`src/rtl/round_robin_selector.sv`:
```
// Round-robin grant generator driving the select lines of a downstream 4:1 mux.
// Define SELECTOR_HOLD_EN to let one requester keep the grant for up to HOLD_MAX beats.
module round_robin_selector #(
    parameter int HOLD_MAX = 4
) (
    input  logic clk,
    input  logic rst_n,
    input  logic req0,
    input  logic req1,
    input  logic req2,
    input  logic req3,
    input  logic advance,
    output logic address0,
    output logic address1,
    output logic grant0,
    output logic grant1,
    output logic grant2,
    output logic grant3,
    output logic valid
);

    typedef enum logic {
        IDLE  = 1'b0,
        GRANT = 1'b1
    } state_t;

    state_t      state_q, state_d;
    logic [1:0]  idx_q, idx_d;
    logic [1:0]  ptr_q, ptr_d;
    logic [3:0]  grant_q;
    logic        valid_q;
    logic [3:0]  req_v;
    logic        any_req;
    logic [1:0]  base;
    logic [1:0]  pick;
    logic        hold_keep;

    if (HOLD_MAX < 1 || HOLD_MAX > 7) begin : g_bad_hold_max
        $error("round_robin_selector: HOLD_MAX must be in 1..7");
    end

    assign req_v   = {req3, req2, req1, req0};
    assign any_req = |req_v;

    // While granting, the search restarts after the current grant, which is
    // the value the pointer takes when this beat completes.
    assign base = (state_q == GRANT) ? idx_q : ptr_q;

    always_comb begin
        logic found;
        logic [1:0] cand;
        pick  = base;
        found = 1'b0;
        cand  = base;
        for (int i = 1; i <= 4; i++) begin
            cand = base + 2'(i);
            if (!found && req_v[cand]) begin
                pick  = cand;
                found = 1'b1;
            end
        end
    end

`ifdef SELECTOR_HOLD_EN
    logic [2:0] cnt_q;
    logic       new_grant;
    logic       keep_beat;

    assign hold_keep = req_v[idx_q] && (({1'b0, cnt_q} + 4'd1) < 4'(HOLD_MAX));
    assign keep_beat = (state_q == GRANT) && advance && hold_keep;
    assign new_grant = ((state_q == IDLE) && any_req) ||
                       ((state_q == GRANT) && advance && !hold_keep);

    always_ff @(posedge clk or negedge rst_n) begin
        if (!rst_n) begin
            cnt_q <= '0;
        end else if (keep_beat) begin
            cnt_q <= cnt_q + 3'd1;
        end else if (new_grant) begin
            cnt_q <= '0;
        end
    end
`else
    assign hold_keep = 1'b0;
`endif

    always_comb begin
        state_d = state_q;
        idx_d   = idx_q;
        ptr_d   = ptr_q;
        case (state_q)
            IDLE: begin
                if (any_req) begin
                    state_d = GRANT;
                    idx_d   = pick;
                end
            end
            GRANT: begin
                if (advance) begin
                    ptr_d = idx_q;
                    if (hold_keep) begin
                        idx_d = idx_q;
                    end else if (any_req) begin
                        idx_d = pick;
                    end else begin
                        state_d = IDLE;
                        idx_d   = 2'd0;
                    end
                end
            end
            default: begin
                state_d = IDLE;
                idx_d   = 2'd0;
            end
        endcase
    end

    // Outputs are registered from next-state so no input reaches a pin combinationally.
    always_ff @(posedge clk or negedge rst_n) begin
        if (!rst_n) begin
            state_q <= IDLE;
            idx_q   <= 2'd0;
            ptr_q   <= 2'd3;
            grant_q <= 4'b0000;
            valid_q <= 1'b0;
        end else begin
            state_q <= state_d;
            idx_q   <= idx_d;
            ptr_q   <= ptr_d;
            valid_q <= (state_d == GRANT);
            grant_q <= (state_d == GRANT) ? (4'b0001 << idx_d) : 4'b0000;
        end
    end

    assign address0 = idx_q[0];
    assign address1 = idx_q[1];
    assign grant0   = grant_q[0];
    assign grant1   = grant_q[1];
    assign grant2   = grant_q[2];
    assign grant3   = grant_q[3];
    assign valid    = valid_q;

endmodule

```
`config.mk`:
```
export PLATFORM = asap7
export DESIGN_NAME = round_robin_selector
export DESIGN_NICKNAME = d
export VERILOG_FILES = /design/src/rtl/round_robin_selector.sv
export SDC_FILE = /design/constraint.sdc
export NUM_CORES = 1
export LEC_CHECK = 0
export BUFFER_PORTS_ARGS = -buffer_cell BUFx2_ASAP7_75t_R
export CORE_MARGIN = 1.2
export CORE_UTILIZATION = 36
export CORNER = BC
export CTS_CLUSTER_DIAMETER = 40
export CTS_CLUSTER_SIZE = 40
export DETAILED_ROUTE_END_ITERATION = 12
export GPL_TIMING_DRIVEN = 0
export PLACE_DENSITY = 0.65
export SYNTH_ARGS = -nofsm -noshare
export SYNTH_HDL_FRONTEND = slang
export SYNTH_SLANG_ARGS = --single-unit
export TNS_END_PERCENT = 20
```
`constraint.sdc`:
```
# times in ps, capacitances in fF
create_clock -name clk -period 250 [get_ports clk]
set_input_delay 37.5 -clock clk [delete_from_list [all_inputs] [get_ports clk]]
set_output_delay 37.5 -clock clk [all_outputs]
set_load 5 [all_outputs]
```
---- Yosys cells after proc, flatten, opt, wreduce, memory -nomap -nowiden ----
Cells that the tools add are included.
W data, S select, Z words.
word-level totals
  bits in writable memories ............... 0
  input bits .............................. 7
  bits in read-only memories .............. 0
  memories ................................ 0
  logic and storage cells ................. 45
  bits in registers ....................... 9
  output and inout bits ................... 7
  bits in latches ......................... 0
cells by class
  muxes and demuxes ....................... 24
  $add $sub $neg .......................... 3
  multiply operators ...................... 0
  magnitude comparators ................... 4
  reduce and logical (&&, ||, !) cells .... 8
  shifts and indexed selects .............. 1
  bitwise gates (word level) .............. 1
  equal/unequal tests ..................... 0
  divide/modulo/power cells ............... 0
operators with widths
  operator               count
  $mux W2                8
  $lt A2 B3 Y1 const B   4
  $mux W1                9
  $bmux W1 S2            4
  $add A2 B2 Y2 const B  2
  $mux W4                1
  $pmux W2 S2            1
  $reduce_or A4 Y1       1
  $shl A1 B2 Y4 const A  1
  $logic_and A1 B1 Y1    3
  $logic_not A1 Y1       3
  $add A2 B1 Y2 const B  1
  $pmux W1 S2            1
  $reduce_and A2 Y1      1
  $not A1 Y1             1

---- Logic depth before layout (Yosys ltp) ----
  word-level depth ........................ 19
  depth in mapped cells ................... 7
  mapped depth without buffers ............ 7

---- Least setup slack after synthesis ----
Ideal clock, no wire load.
  path kind ............................... flip-flop to flip-flop
  start point ............................. reg valid (netlist name)
  end point ............................... reg grant_q[1]
  path slack .............................. 61.1 ps
  data arrival time ....................... 174.3 ps
  path buffers ............................ 0
  cell stages (with the launch flop) ...... 8
  setup time .............................. 14.5 ps
  path through ............................ DFFASRHQNx1 INVx3 AO21x2 AND3x1 AOI211x1 OA21x2 INVx3 AND2x4
RTL lines
  element               line  source
  end signal, assigned  131   grant_q <= (state_d == GRANT) ? (4'b0001 << idx_d) : 4'b0000;
  end, declared         30    logic [3:0] grant_q;

==> results.sh <==
export IMPL_p_per_area_mw_per_mm2=17100
export IMPL_area_delta_synth_final_pct=30.4
export IMPL_drt_pass1_iterations=2
export IMPL_async_flop_share=1.00
export IMPL_period_needed_ps=196
export IMPL_n_antenna_cell=0
export IMPL_cts_clk_slew_worst_paths_ps=12
export IMPL_crit_type="register to register"
export IMPL_finalSetupTns_ps=0
export IMPL_internal_power_mw=0.114
export IMPL_avgSynthCellArea_um2=0.133
export IMPL_synth_top_area_share=0.414
export IMPL_p_switching_mw=0.0694
export IMPL_pre_cts_ws_ps=57.2
export IMPL_cts_resized=0
export IMPL_grt_usage=0.0333
export IMPL_cts_buffers=3
export IMPL_hold_path_class="primary input to asynchronous set/reset pin"
export IMPL_wl_um=127
export IMPL_place_congestion=0.472
export IMPL_ff_latch_area_um2=3.41
export IMPL_finalSetupViolations=0
export IMPL_crit_arrival_ps=210
export IMPL_ys_types=24
export IMPL_grt_max_degree=10
export IMPL_period_share=0.784
export IMPL_power_leakage_nw=4.87
export IMPL_grt_ovfl_total=0
export IMPL_hold_buffers=0
export IMPL_drt_iter0_drc=12
export IMPL_rr_worst_depth=7
export IMPL_ant_nets=0
export IMPL_synth_warnings=1
export IMPL_power_share_combinational=0.430
export IMPL_setup_slack_ps=54.1
export IMPL_r2r_start="valid$_DFF_PN0_"
export IMPL_clkSinkCount=9
export IMPL_synth_ff_type="DFFASRHQNx1"
export IMPL_yosysTopAreaCell="DFFASRHQNx1"
export IMPL_wl_m3_um=61
export IMPL_hpwl_um=113
export IMPL_m4_length_um=6
export IMPL_netlist_instances=62
export IMPL_wl_m2_um=49
export IMPL_synth_area_leaders="DFFASRHQNx1 (41%), AOI21x1 (5.7%), AND2x2 (5.3%), INVx1 (4.8%), NAND2x1 (4.2%)"
export IMPL_die_h_um=7.18
export IMPL_nFillCells=119
export IMPL_clock_power_share=0.211
export IMPL_worstMarginPinSlew_ps=44.0
export IMPL_initial_utilization=0.382
export IMPL_drive_above_1_share=0.419
export IMPL_h_tree_depth=1
export IMPL_placed_cells=116
export IMPL_regToRegSetupSlack_ps=54
export IMPL_via_per_inst=4.63
export IMPL_fmax_ghz=5.10
export IMPL_cts_root_buf="BUFx2"
export IMPL_finish_utilization=0.498
export IMPL_cp_end_kind="register"
export IMPL_post_cts_setup_buffers=0
export IMPL_synth_area_um2=8.24
export IMPL_die_x_um=7.18
export IMPL_final_area_um2=10.7
export IMPL_worst_r2r_endpoint="grant_q[1]$_DFF_PN0_"
export IMPL_clock_skew_ps=1.63
export IMPL_drc=0
export IMPL_clock_latency_ps=28
export IMPL_max_cap_viol_count=0
export IMPL_portBuffers=12
export IMPL_core_area_um2=21.6
export IMPL_multiInputGateArea_um2=4.10
export IMPL_yosys_register_bits=9
export IMPL_required_ps=264
export IMPL_synth_common_cells="DFFASRHQNx1 (9), INVx1 (9), AND2x2 (5)"
export IMPL_wl_per_cell_um=1.06
export IMPL_nets=94
export IMPL_total_power_mw=0.183
export IMPL_grt_pass1_wl_um=216
export IMPL_hold_ws_ps=7.65
export IMPL_cts_tree="built"
export IMPL_highest_layer="M5"
export IMPL_ys_seq_area_frac=0.414
export IMPL_slew_headroom=0.863
export IMPL_rows=17
export IMPL_slew_viol_final=0
export IMPL_power_frac_seq=0.359
export IMPL_path_max_fanout=7
export IMPL_ios=14
export IMPL_final_cell_count_no_fill=120
export IMPL_swShare=0.378
export IMPL_hold_violations=0
export IMPL_placed_cell_area_um2=10.5
export IMPL_clk_path_buf_depth=2
export IMPL_grt_pass1_vias=549
export IMPL_outcome="complete, no violations"
export IMPL_fp_dieArea_um2=51.6
export IMPL_ir_drop_uv=4010
export IMPL_start_kind="register"
export IMPL_num_vias=556
export IMPL_grt_setup_unrepaired="no"
==> per-layer routing <==
layer,vias to the layer above,global-route usage
M2,283,0.0614
M5,0,0.0269
M3,20,0.0645
M1,244,-
M7,-,0
M4,9,0.0115
M6,0,0
==> cell type report <==
cell class,count,area share
Multi-Input combinational cell,39,0.381
Tap cell,34,0.0923
Buffer,1,0.00814
Inverter,12,0.0556
Clock buffer,4,0.0271
Timing Repair Buffer,12,0.0814
Sequential cell,9,0.318
Tie cell,9,0.0366
==> logic make-up after synthesis <==
logic type	share of synthesized area
AO/OA/AOI/OAI	0.264
buffers and inverters	0.0832
flip-flops	0.414
other	0.00531
AND/OR/NAND/NOR	0.234
==> cell usage in the layout (no fill, tap or decap), types with 3 or more instances in the layout <==
cell	instances
BUFx2	16
INVx1	9
DFFASRHQNx1	9
TIEHIx1	9
AND2x2	5
AOI21x1	4
NAND2x1	4
NOR2x1	3
OA21x2	3
==> state kept, by name, summed over array words and instances, names as in the netlist <==
name,count
ptr_q,2
grant_q,4
idx_q,2
valid,1
==> power groups by stage <==
stage               Clock [mW]  Sequential, mW  Combinational, mW
finish                  0.0387          0.0658             0.0789
floorplan                    0          0.0659             0.0636
global route            0.0413          0.0665             0.0828
global placement             0          0.0668             0.0794
detailed placement           0          0.0670             0.0798
CTS                     0.0393          0.0660             0.0798
==> worst max-delay path: stages, from the launching register on <==
cell,delay (ps)
DFFASRHQNx1,58
INVx3,18
AO21x2,25
AND3x1,23
AOI211x1,8
OA21x2,25
INVx3,9
AND2x4,13
==> worst max-delay path by stage <==
stage	startpoint	end	slack [ps]	cells after the start
after detailed placement	valid$_DFF_PN0_	idx_q[1]$_DFF_PN0_	57	6
after floorplan	valid$_DFF_PN0_	grant_q[1]$_DFF_PN0_	61	7
after global routing	valid$_DFF_PN0_	grant_q[1]$_DFF_PN0_	49	7
final	valid$_DFF_PN0_	grant_q[1]$_DFF_PN0_	54	7
after global placement	valid$_DFF_PN0_	idx_q[1]$_DFF_PN0_	56	6
after CTS	valid$_DFF_PN0_	grant_q[1]$_DFF_PN0_	55	7
Note: power is estimated with default switching activity, not from simulation.
